[src/rtl/d16_fetch.sv]
// d16_fetch: instruction fetch unit feeding the LI/DI pipeline register.
//
// Keeps the next fetch address (pc), issues single-outstanding requests to
// instruction memory and loads the returned 56-bit word into the LI/DI
// fields.
//
// Taken jumps flush the unit. Hazard stalls (en=0) freeze the LI/DI fields.
//
// Build option:
//   D16_FETCH_PREFETCH_EN  undefined : one hold register; fetching stops while
//                                      a stalled word is parked in HOLD.
//                          defined   : 2-entry prefetch FIFO; fetching keeps
//                                      going during a stall until the FIFO is
//                                      full.
//
// Ports:
//   sys_clk, sys_rst          clock, synchronous active-high reset
//   en                        hazard enable (0 = LI/DI stalled)
//   jmp, jmp_addr             taken branch/jump and its target
//   imem_adr, imem_stb        fetch address / request valid
//   imem_ack, imem_dat        response valid / {op, a, b, c}
//   li_di_op/a/b/c, li_pc     registered instruction fields and their address
module d16_fetch (
  input  logic        sys_clk,
  input  logic        sys_rst,
  input  logic        en,
  input  logic        jmp,
  input  logic [15:0] jmp_addr,
  output logic [15:0] imem_adr,
  output logic        imem_stb,
  input  logic        imem_ack,
  input  logic [55:0] imem_dat,
  output logic [7:0]  li_di_op,
  output logic [15:0] li_di_a,
  output logic [15:0] li_di_b,
  output logic [15:0] li_di_c,
  output logic [15:0] li_pc
);

  typedef enum logic [1:0] {IDLE, REQ, HOLD} state_t;

  state_t      state, state_nxt;
  logic [15:0] pc;
  logic        ack_ok;

  assign imem_adr = pc;
  assign ack_ok   = imem_ack && imem_stb;

  always_ff @(posedge sys_clk) begin
    if (sys_rst) state <= IDLE;
    else         state <= state_nxt;
  end

`ifdef D16_FETCH_PREFETCH_EN
  logic [1:0]  cnt;
  logic [55:0] fifo_dat [2];
  logic [15:0] fifo_pc  [2];
  logic        pop, push, push_slot;

  // An entry leaves whenever the stage accepts; a returning word is queued
  // unless it can bypass straight into LI/DI (FIFO empty and stage enabled).
  assign pop       = (state == REQ) && en && (cnt != 2'd0);
  assign imem_stb  = (state == REQ) && ((cnt != 2'd2) || pop);
  assign push      = ack_ok && !(en && (cnt == 2'd0));
  assign push_slot = ((cnt == 2'd2) || ((cnt == 2'd1) && !pop));

  always_comb begin
    state_nxt = state;
    case (state)
      IDLE:    state_nxt = REQ;
      default: state_nxt = REQ;
    endcase
    if (jmp) state_nxt = REQ;
  end

  always_ff @(posedge sys_clk) begin
    if (sys_rst) begin
      pc       <= 16'd0;
      cnt      <= 2'd0;
      li_di_op <= 8'd0;
      li_di_a  <= 16'd0;
      li_di_b  <= 16'd0;
      li_di_c  <= 16'd0;
      li_pc    <= 16'd0;
    end else if (jmp) begin
      pc       <= jmp_addr;
      cnt      <= 2'd0;
      li_di_op <= 8'd0;
    end else if (state == REQ) begin
      if (ack_ok) pc <= pc + 16'd1;
      cnt <= cnt + {1'b0, push} - {1'b0, pop};
      if (pop) begin
        {li_di_op, li_di_a, li_di_b, li_di_c} <= fifo_dat[0];
        li_pc <= fifo_pc[0];
      end else if (en) begin
        if (ack_ok) begin
          {li_di_op, li_di_a, li_di_b, li_di_c} <= imem_dat;
          li_pc <= pc;
        end else begin
          li_di_op <= 8'd0;
        end
      end
    end
  end

  // FIFO storage; validity lives entirely in cnt. The shift happens first so
  // a push into slot 0 during a pop overrides it.
  always_ff @(posedge sys_clk) begin
    if (pop) begin
      fifo_dat[0] <= fifo_dat[1];
      fifo_pc[0]  <= fifo_pc[1];
    end
    if (push) begin
      if (push_slot) begin
        fifo_dat[1] <= imem_dat;
        fifo_pc[1]  <= pc;
      end else begin
        fifo_dat[0] <= imem_dat;
        fifo_pc[0]  <= pc;
      end
    end
  end
`else
  logic [55:0] hold_dat;
  logic [15:0] hold_pc;

  assign imem_stb = (state == REQ);

  always_comb begin
    state_nxt = state;
    case (state)
      IDLE:    state_nxt = REQ;
      REQ:     if (ack_ok && !en) state_nxt = HOLD;
      HOLD:    if (en) state_nxt = REQ;
      default: state_nxt = IDLE;
    endcase
    if (jmp) state_nxt = REQ;
  end

  always_ff @(posedge sys_clk) begin
    if (sys_rst) begin
      pc       <= 16'd0;
      li_di_op <= 8'd0;
      li_di_a  <= 16'd0;
      li_di_b  <= 16'd0;
      li_di_c  <= 16'd0;
      li_pc    <= 16'd0;
    end else if (jmp) begin
      pc       <= jmp_addr;
      li_di_op <= 8'd0;
    end else begin
      case (state)
        REQ: begin
          if (ack_ok) begin
            pc <= pc + 16'd1;
            if (en) begin
              {li_di_op, li_di_a, li_di_b, li_di_c} <= imem_dat;
              li_pc <= pc;
            end
          end else if (en) begin
            li_di_op <= 8'd0;
          end
        end
        HOLD: begin
          if (en) begin
            {li_di_op, li_di_a, li_di_b, li_di_c} <= hold_dat;
            li_pc <= hold_pc;
          end
        end
        default: ;
      endcase
    end
  end

  // Hold register contents are only meaningful while in HOLD.
  always_ff @(posedge sys_clk) begin
    if (state == REQ && ack_ok && !en) begin
      hold_dat <= imem_dat;
      hold_pc  <= pc;
    end
  end
`endif

endmodule

[config.mk]
export PLATFORM = ihp-sg13g2
export DESIGN_NAME = d16_fetch
export DESIGN_NICKNAME = d
export VERILOG_FILES = /design/src/rtl/d16_fetch.sv
export SDC_FILE = /design/constraint.sdc
export NUM_CORES = 1
export LEC_CHECK = 0
export ABC_AREA = 1
export BUFFER_PORTS_ARGS = -buffer_cell sg13g2_buf_2
export CORE_ASPECT_RATIO = 0.75
export CORE_MARGIN = 17
export CORE_UTILIZATION = 40
export CTS_BUF_LIST = sg13g2_buf_8
export DETAILED_ROUTE_END_ITERATION = 7
export PLACE_DENSITY = 0.6
export SKIP_LAST_GASP = 1
export SYNTH_ARGS = -nofsm -noshare
export SYNTH_HDL_FRONTEND = slang
export SYNTH_SLANG_ARGS = --single-unit
[constraint.sdc]
create_clock -name sys_clk -period 3.41 [get_ports sys_clk]
set_clock_uncertainty 0.05 [all_clocks]
set_input_delay 0.341 -clock sys_clk [delete_from_list [all_inputs] [get_ports sys_clk]]
set_output_delay 0.341 -clock sys_clk [all_outputs]
set_load 0.05 [all_outputs]
* Word-level counts from Yosys, hierarchy flattened
Index checks and enable logic that the tools add are counted.
Word-level totals: output and inout bits 89, flip-flop bits (word level) 162
Operators by class: bitwise gates (word level) 1, add/subtract/negate cells 1, eq/ne operators 8, multiplexer cells 28, reduce and logical (&&, ||, !) cells 15
Operator list (count):
- $mux 16 | 15
- $pmux 16 s2 | 4
- $mux 8 | 4
- $add 16x1->16 const B | 1
- $pmux 8 s2 | 1
- $pmux 2 s3 | 1
- $reduce_and 2->1 | 3
- $reduce_bool 2->1 | 3
- $reduce_and 5->1 | 1
- $logic_and 1x1->1 | 4
- $mux 2 | 2
- $ne 2x1->1 const B | 2
- $ne 2x2->1 const B | 2
- $ne 3x2->1 const B | 1
- $ne 3x3->1 const B | 1
- $reduce_and 3->1 | 1
- $eq 2x1->1 const B | 1
- $eq 2x2->1 const B | 1
- $logic_not 2->1 | 1
- $reduce_or 2->1 | 1
- $logic_not 1->1 | 1
- $mux 1 | 1
- $not 1->1 | 1

* Longest topological paths before layout
Gate-level depths: netlist of run 1.
depth in word-level cells 6, gate-level depth with buffers 10, mapped depth without buffers 10

* Least setup slack after synthesis of run 1
No wires, ideal clock.
path kind flip-flop to flip-flop, start point register state[0], end point register li_di_a[0], slack 1.726 ns, required time 3.236 ns, buffers on the path 2, clock period less this slack 1.684 ns, stages on the path, launching flop included 11, arrival time 1.510 ns, library setup time 0.124 ns, path through dfrbpq_1 -> inv_1 -> nor2_1 -> nand2_1 -> inv_1 -> nor2_1 -> nor3_1 -> buf_1 -> buf_1 -> o21ai_1 -> a21oi_1
On the way: longest elaborated chain between the ends 4, elaborated cells on any way between the ends 9
RTL lines:
- start: declaration | RTL line 42 | state_t state, state_nxt;
- start signal: assignment | RTL line 51 | else state <= state_nxt;
- $eq 2x1->1 * | RTL line 127 | assign imem_stb = (state == REQ);
- via imem_stb | RTL line 30 | output logic imem_stb,
- $logic_and 1x1->1 | RTL line 47 | assign ack_ok = imem_ack && imem_stb;
- $ne 2x1->1 (no line)
- $reduce_and 5->1 (no line)
- end signal: assignment | RTL line 157 | {li_di_op, li_di_a, li_di_b, li_di_c} <= imem_dat;
- end signal: assignment | RTL line 166 | {li_di_op, li_di_a, li_di_b, li_di_c} <= hold_dat;
- end: declaration | RTL line 34 | output logic [15:0] li_di_a,
The timed path passes the listed nets; every way through them passes the cells marked *. A chain may end at the register's enable or synchronous reset.

* Worst setup path in the final report of run 1
start point register state[0], end point register li_di_a[14]
On the way: longest elaborated chain between the ends 4, elaborated cells on any way between the ends 9
RTL lines (RTL line):
- $eq 2x1->1 | 127, 152
- $logic_and 1x1->1 | 47
- $ne 2x1->1 (no line)
- $reduce_and 5->1 (no line)
Parallel ways exist; a longest one is shown, timed or not.

==> results of run 1 <==
==> state kept, by name, summed over array words and instances, names as in the netlist <==
signal,count
state,2
li_di_a,16
li_di_op,8
imem_adr,16
li_di_b,16
li_di_c,16
li_pc,16
hold_dat,56
hold_pc,16
==> worst max-delay path, cell delays in order, from the launching register on <==
cell,delay [ns]
dfrbpq_1,0.17
inv_1,0.04
nor2_1,0.13
nand2_1,0.17
inv_1,0.15
nor2_1,0.08
nor3_1,0.53
buf_2,0.27
buf_1,0.19
buf_1,0.20
o21ai_1,0.10
a21oi_1,0.07
==> metrics by stage <==
| stage | std cells | total power (W) | utilization, % | hold WS, ns | setup slack, ns |
|---|---|---|---|---|---|
| after detailed placement | 1157 | 0.00323 | 49.7 | 0.232 | 1.08 |
| after CTS | 1208 | 0.00485 | 53.3 | 0.105 | 1.08 |
| after global routing | 1208 | 0.00500 | 53.3 | 0.101 | 0.812 |
| after global placement | 1157 | 0.00323 | 49.7 | 0.229 | 1.17 |
| after floorplan | 964 | 0.00310 | - | 0.219 | 1.73 |
| final | 1208 | 0.00482 | 53.3 | 0.131 | 1.14 |
==> area by class of cell <==
class                           count  area [um2]
Clock buffer                       49        1160
Clock inverter                      2        10.9
Inverter                           75         412
Timing Repair Buffer              252        2130
Tie cell                          162        1180
Sequential cell                   162        7940
Fill cell                        1905       15200
Multi-Input combinational cell    506        4500
==> per-layer routing <==
metal   vias to the layer above  GRT usage, %  part of all wire [%]
Metal1                     3484             -                     -
Metal2                     2578          16.6                    51
Metal3                       20          13.6                    49
Metal4                        0             0                  0.46
Metal5                        -             0                     0
==> power by group through the flow <==
stage / registers [W] / logic [W] / clock network [W]
after global routing: 0.00286 / 0.000415 / 0.00172
final: 0.00284 / 0.000368 / 0.00161
after CTS: 0.00285 / 0.000371 / 0.00164
after detailed placement: 0.00287 / 0.000369 / 0
after global placement: 0.00286 / 0.000365 / 0
after floorplan: 0.00292 / 0.000183 / 0
==> cells by family after synthesis <==
logic type                share of synthesized area (%)
buffers and inverters                              6.38
xor gates and xnor gates                          0.328
DFF                                                59.7
other                                            0.0546
AOI/OAI and AO/OA                                  22.0
and+or+nand+nor                                    10.4
muxes                                              1.09
==> cell usage in the layout (no fill, tap or decap), types with 3 or more instances in the layout <==
| cell type | count |
|---|---|
| tiehi | 162 |
| nand2_1 | 42 |
| buf_2 | 167 |
| a22oi_1 | 20 |
| nand4_1 | 3 |
| buf_8 | 49 |
| inv_1 | 75 |
| a21oi_1 | 193 |
| o21ai_1 | 101 |
| nand3_1 | 11 |
| mux2_1 | 8 |
| nor2_1 | 111 |
| xnor2_1 | 3 |
| dfrbpq_1 | 162 |
| buf_1 | 85 |
| nor3_2 | 3 |
==> worst max-delay path by stage <==
stage | from | endpoint | slack (ns)
floorplan | state[0]$_SDFFE_PP0P_ | li_di_a[0]$_SDFFE_PP0P_ | 1.73
global placement | imem_ack | li_di_c[4]$_SDFFE_PP0P_ | 1.17
detailed placement | imem_ack | li_di_c[7]$_SDFFE_PP0P_ | 1.08
CTS | state[0]$_SDFFE_PP0P_ | li_di_c[7]$_SDFFE_PP0P_ | 1.08
global route | state[0]$_SDFFE_PP0P_ | li_di_c[7]$_SDFFE_PP0P_ | 0.81
finish | state[0]$_SDFFE_PP0P_ | li_di_a[14]$_SDFFE_PP0P_ | 1.14
==> flow_metrics.env, run 1 <==
export IMPL_root_buffer="buf_8"
export IMPL_p_leak_nw=1030
export IMPL_antenna_found_initial=0
export IMPL_area_growth_pct=30.3
export IMPL_p_per_area_nw_per_um2=278
export IMPL_crit_path_end_kind="flip-flop"
export IMPL_hp_class="input pin to flip-flop"
export IMPL_postCtsSetupRepairBufs=0
export IMPL_nets=1285
export IMPL_power_frac_seq_pct=59.0
export IMPL_fin_area_um2=17300
export IMPL_n_antenna_cell=0
export IMPL_synthTopCellsByArea="dfrbpq_1 60%, a21oi_1 13%, o21ai_1 6.9%"
export IMPL_fmax_mhz=440
export IMPL_power_switching_w=0.000847
export IMPL_viasPerCell=5.03
export IMPL_internal_power_w=0.00397
export IMPL_drive_gt1_share_pct=18.7
export IMPL_status="finished, violations left"
export IMPL_wl_metal4_um=123
export IMPL_worst_setup_path_start_kind="flip-flop"
export IMPL_fin_crit_sh_pct=66.7
export IMPL_numCtsBuffers=49
export IMPL_placed_cell_area_um2=16200
export IMPL_grt_start_max_net_pins=17
export IMPL_yosysTopAreaCell="dfrbpq_1"
export IMPL_cap_violations=0
export IMPL_grt_pass1_wl_mm=41.0
export IMPL_r2r_start="state[0]$_SDFFE_PP0P_"
export IMPL_cts_tree="built"
export IMPL_rsz0062_at_grt="false"
export IMPL_swShare_pct=17.6
export IMPL_dieWidth_um=244
export IMPL_ctsHoldBuffers=0
export IMPL_maxSlewHeadroom_pct=72.8
export IMPL_syn_avg_cell_area_um2=16.5
export IMPL_r2r_slack_ns=1.14
export IMPL_r2r_cells=11
export IMPL_fin_setup_tns_ns=0
export IMPL_path_clk_slew_ns=0.03
export IMPL_track_usage_pct=7.50
export IMPL_tightest_slew_ns=0.681
export IMPL_first_iter_violations=192
export IMPL_hold_depth=2
export IMPL_drc=0
export IMPL_num_tap_cells=0
export IMPL_ios=166
export IMPL_syn_area_um2=13300
export IMPL_coreArea_um2=32500
export IMPL_yosysWarnings=1
export IMPL_finalSetupViolations=0
export IMPL_fanout_violations=1
export IMPL_crit_type="flip-flop to flip-flop"
export IMPL_wl_per_cell_um=22.0
export IMPL_first_pass_iters=4
export IMPL_drv_slew=0
export IMPL_ys_dominant_reg_cell="dfrbpq_1"
export IMPL_hold_path_end="state[1]$_SDFFE_PP0P_"
export IMPL_fin_crit_ns=2.27
export IMPL_wl_metal2_mm=13.6
export IMPL_syn_instance_count=803
export IMPL_start_util_pct=40.9
export IMPL_synth_top_area_share_pct=59.7
export IMPL_clockBufferDepth=3
export IMPL_die_h_um=192
export IMPL_grt_pass1_vias=6412
export IMPL_seq_area_frac_synth_pct=59.7
export IMPL_place_gp_congestion=0.540
export IMPL_reg2reg_to="li_di_a[14]$_SDFFE_PP0P_"
export IMPL_worst_path_max_fanout=8
export IMPL_yosys_top_cells_count="193 x a21oi_1, 162 x dfrbpq_1, 111 x nor2_1"
export IMPL_rows=41
export IMPL_totalWireLength_mm=26.6
export IMPL_synth_distinct_cells=24
export IMPL_comb_power_share_pct=7.6
export IMPL_clockPowerShare_pct=33.4
export IMPL_yosysMostFrequentCell="a21oi_1"
export IMPL_violations="max-fanout violations"
export IMPL_io_buffers=165
export IMPL_drtAntennaViolNets=0
export IMPL_arrival_ns=2.40
export IMPL_hpwlAfterDp_mm=21.2
export IMPL_worstPathRequired_ns=3.54
export IMPL_cts_sinks=162
export IMPL_dieArea_um2=46900
export IMPL_htreeDepth=5
export IMPL_hold_viol=0
export IMPL_ctsResizeCount=0
export IMPL_wl_metal3_mm=12.9
export IMPL_synth_seq_cells=162
export IMPL_clock_latency_ns=0.30
export IMPL_gr_total_overflow=0
export IMPL_peakVddDrop_uv=4270
export IMPL_vias=6082
export IMPL_hold_start="en"
No activity file was read; power rests on OpenSTA's default activity.
==> run 2, diff against run 1 <==
- clock period: 3.41 -> 2.3 ns (I/O delays scaled with it)
==> flow_metrics.env, run 2 (synthesized netlist as in run 1, its figures left out) <==
export IMPL_p_per_area_nw_per_um2=412
export IMPL_instances_no_fill=1216
export IMPL_grt_pass1_vias=6655
export IMPL_viasPerCell=5.14
export IMPL_final_cell_mix="193 x a21oi_1, 168 x buf_2, 162 x dfrbpq_1, 162 x tiehi, 111 x nor2_1"
export IMPL_maxSlewHeadroom_pct=89.6
export IMPL_dieArea_um2=46900
export IMPL_fmax_mhz=557
export IMPL_area_growth_pct=30.9
export IMPL_track_usage_pct=7.67
export IMPL_finalSetupViolations=0
export IMPL_post_place_cells=1164
export IMPL_crit_path_end_kind="flip-flop"
export IMPL_clock_latency_ns=0.30
export IMPL_worstSetupStartpoint="state[0]$_SDFFE_PP0P_"
export IMPL_fanout_violations=1
export IMPL_grt_start_max_net_pins=17
export IMPL_grt_pass1_wl_mm=42.0
export IMPL_fin_crit_ns=1.79
export IMPL_fin_crit_sh_pct=78.0
export IMPL_postCtsSetupRepairBufs=0
export IMPL_drv_slew=0
export IMPL_first_pass_iters=4
export IMPL_path_clk_slew_ns=0.03
export IMPL_worst_path_max_fanout=8
export IMPL_cts_sinks=162
export IMPL_clockBufferDepth=3
export IMPL_p_leak_nw=1030
export IMPL_nets=1293
export IMPL_ctsHoldBuffers=0
export IMPL_crit_type="flip-flop to flip-flop"
export IMPL_fin_setup_tns_ns=0
export IMPL_io_buffers=165
export IMPL_fillCellCount=1895
export IMPL_rsz0062_at_grt="false"
export IMPL_arrival_ns=1.92
export IMPL_n_antenna_cell=0
export IMPL_regMostFlops="hold_dat"
export IMPL_total_power_w=0.00717
export IMPL_num_tap_cells=0
export IMPL_coreArea_um2=32500
export IMPL_gr_total_overflow=0
export IMPL_peakVddDrop_uv=7240
export IMPL_violations="max-fanout violations"
export IMPL_cp_slowest_cell="buf_1"
export IMPL_wl_per_cell_um=22.2
export IMPL_hold_viol=0
export IMPL_vias=6246
export IMPL_totalWireLength_mm=27.0
export IMPL_crit_path_max_incr_delay_ns=0.19
export IMPL_htreeDepth=5
export IMPL_root_buffer="buf_8"
export IMPL_antenna_found_initial=0
export IMPL_r2r_start="state[0]$_SDFFE_PP0P_"
export IMPL_worst_path_buf_inv=5
export IMPL_hold_start="imem_dat[26]"
export IMPL_largest_reg_flops=56
export IMPL_place_gp_congestion=0.541
export IMPL_start_util_pct=40.9
export IMPL_hp_class="input pin to flip-flop"
export IMPL_first_iter_violations=206
export IMPL_cp_top_family="buffers and inverters"
export IMPL_worstPathRequired_ns=2.42
export IMPL_drc=0
export IMPL_hpwlAfterDp_mm=21.5
export IMPL_drtAntennaViolNets=0
export IMPL_drive_gt1_share_pct=18.8
export IMPL_dieWidth_um=244
export IMPL_ios=166
export IMPL_ctsResizeCount=0
export IMPL_numCtsBuffers=49
export IMPL_rows=41
export IMPL_die_h_um=192
export IMPL_cap_violations=0
export IMPL_worst_setup_path_start_kind="flip-flop"
export IMPL_final_common_cell="a21oi_1"
export IMPL_cts_tree="built"
export IMPL_tightest_slew_ns=0.260
export IMPL_r2r_slack_ns=0.51
export IMPL_cp_cell_sequence="inv_1 -> nor2_1 -> nand2_1 -> inv_1 -> nor2_1 -> nor3_1 -> buf_2 -> buf_1 -> buf_1 -> o21ai_1 -> a21oi_1"
export IMPL_status="finished, violations left"
[run 2: changes by cell type in the layout (fill, tap and decap cells not counted), sizes merged]
cell         previous run  this run
buf                   301       308
dlygate4sd3             0         1
[run 2: report_power, final]
group          internal [W]  switching (W)  total (W)
registers           0.00414      0.0000721    0.00422
clock network       0.00156       0.000841    0.00240
logic              0.000188       0.000364   0.000552
total               0.00589        0.00128    0.00717
[run 2: through the flow]
step,instance area (um2),worst slack (ns),hold slack [ns],util [%]
floorplan,14500,0.616,0.219,-
global placement,16200,0.568,0.228,49.9
detailed placement,16200,0.469,0.232,49.9
finish,17400,0.506,0.0649,53.5
CTS,17400,0.453,0.00545,53.5
global route,17400,0.269,0.0333,53.5
[run 2: layout make-up]
type / count / area (um2) / share of cell area, %
Tie cell: 162 / 1180 / 6.76
Timing Repair Buffer: 260 / 2210 / 12.7
Sequential cell: 162 / 7940 / 45.6
Inverter: 75 / 412 / 2.37
Clock buffer: 49 / 1160 / 6.64
Multi-Input combinational cell: 506 / 4500 / 25.8
Clock inverter: 2 / 10.9 / 0.0626
[run 2: per-layer routing]
metal / vias to the layer above / GRT usage, % / wire (um)
Metal5: - / 0 / 5
Metal4: 2 / 0 / 90
Metal3: 31 / 14.5 / 13600
Metal2: 2708 / 16.2 / 13400
Metal1: 3505 / - / -
[run 2: worst paths after layout]
path	to	depth (start not counted)
max	li_pc[1]$_SDFFE_PP0P_	11
min	hold_dat[26]$_DFFE_PP_	3
max reg2reg	li_pc[1]$_SDFFE_PP0P_	11
min reg2reg	hold_dat[35]$_DFFE_PP_	2
[run 2: worst reg2reg max path, stage delays in order (launching register included)]
cell and delay, ns:
dfrbpq_1 0.17, inv_1 0.04, nor2_1 0.14, nand2_1 0.16, inv_1 0.15, nor2_1 0.07
nor3_1 0.16, buf_2 0.18, buf_1 0.19, buf_1 0.19, o21ai_1 0.09, a21oi_1 0.07
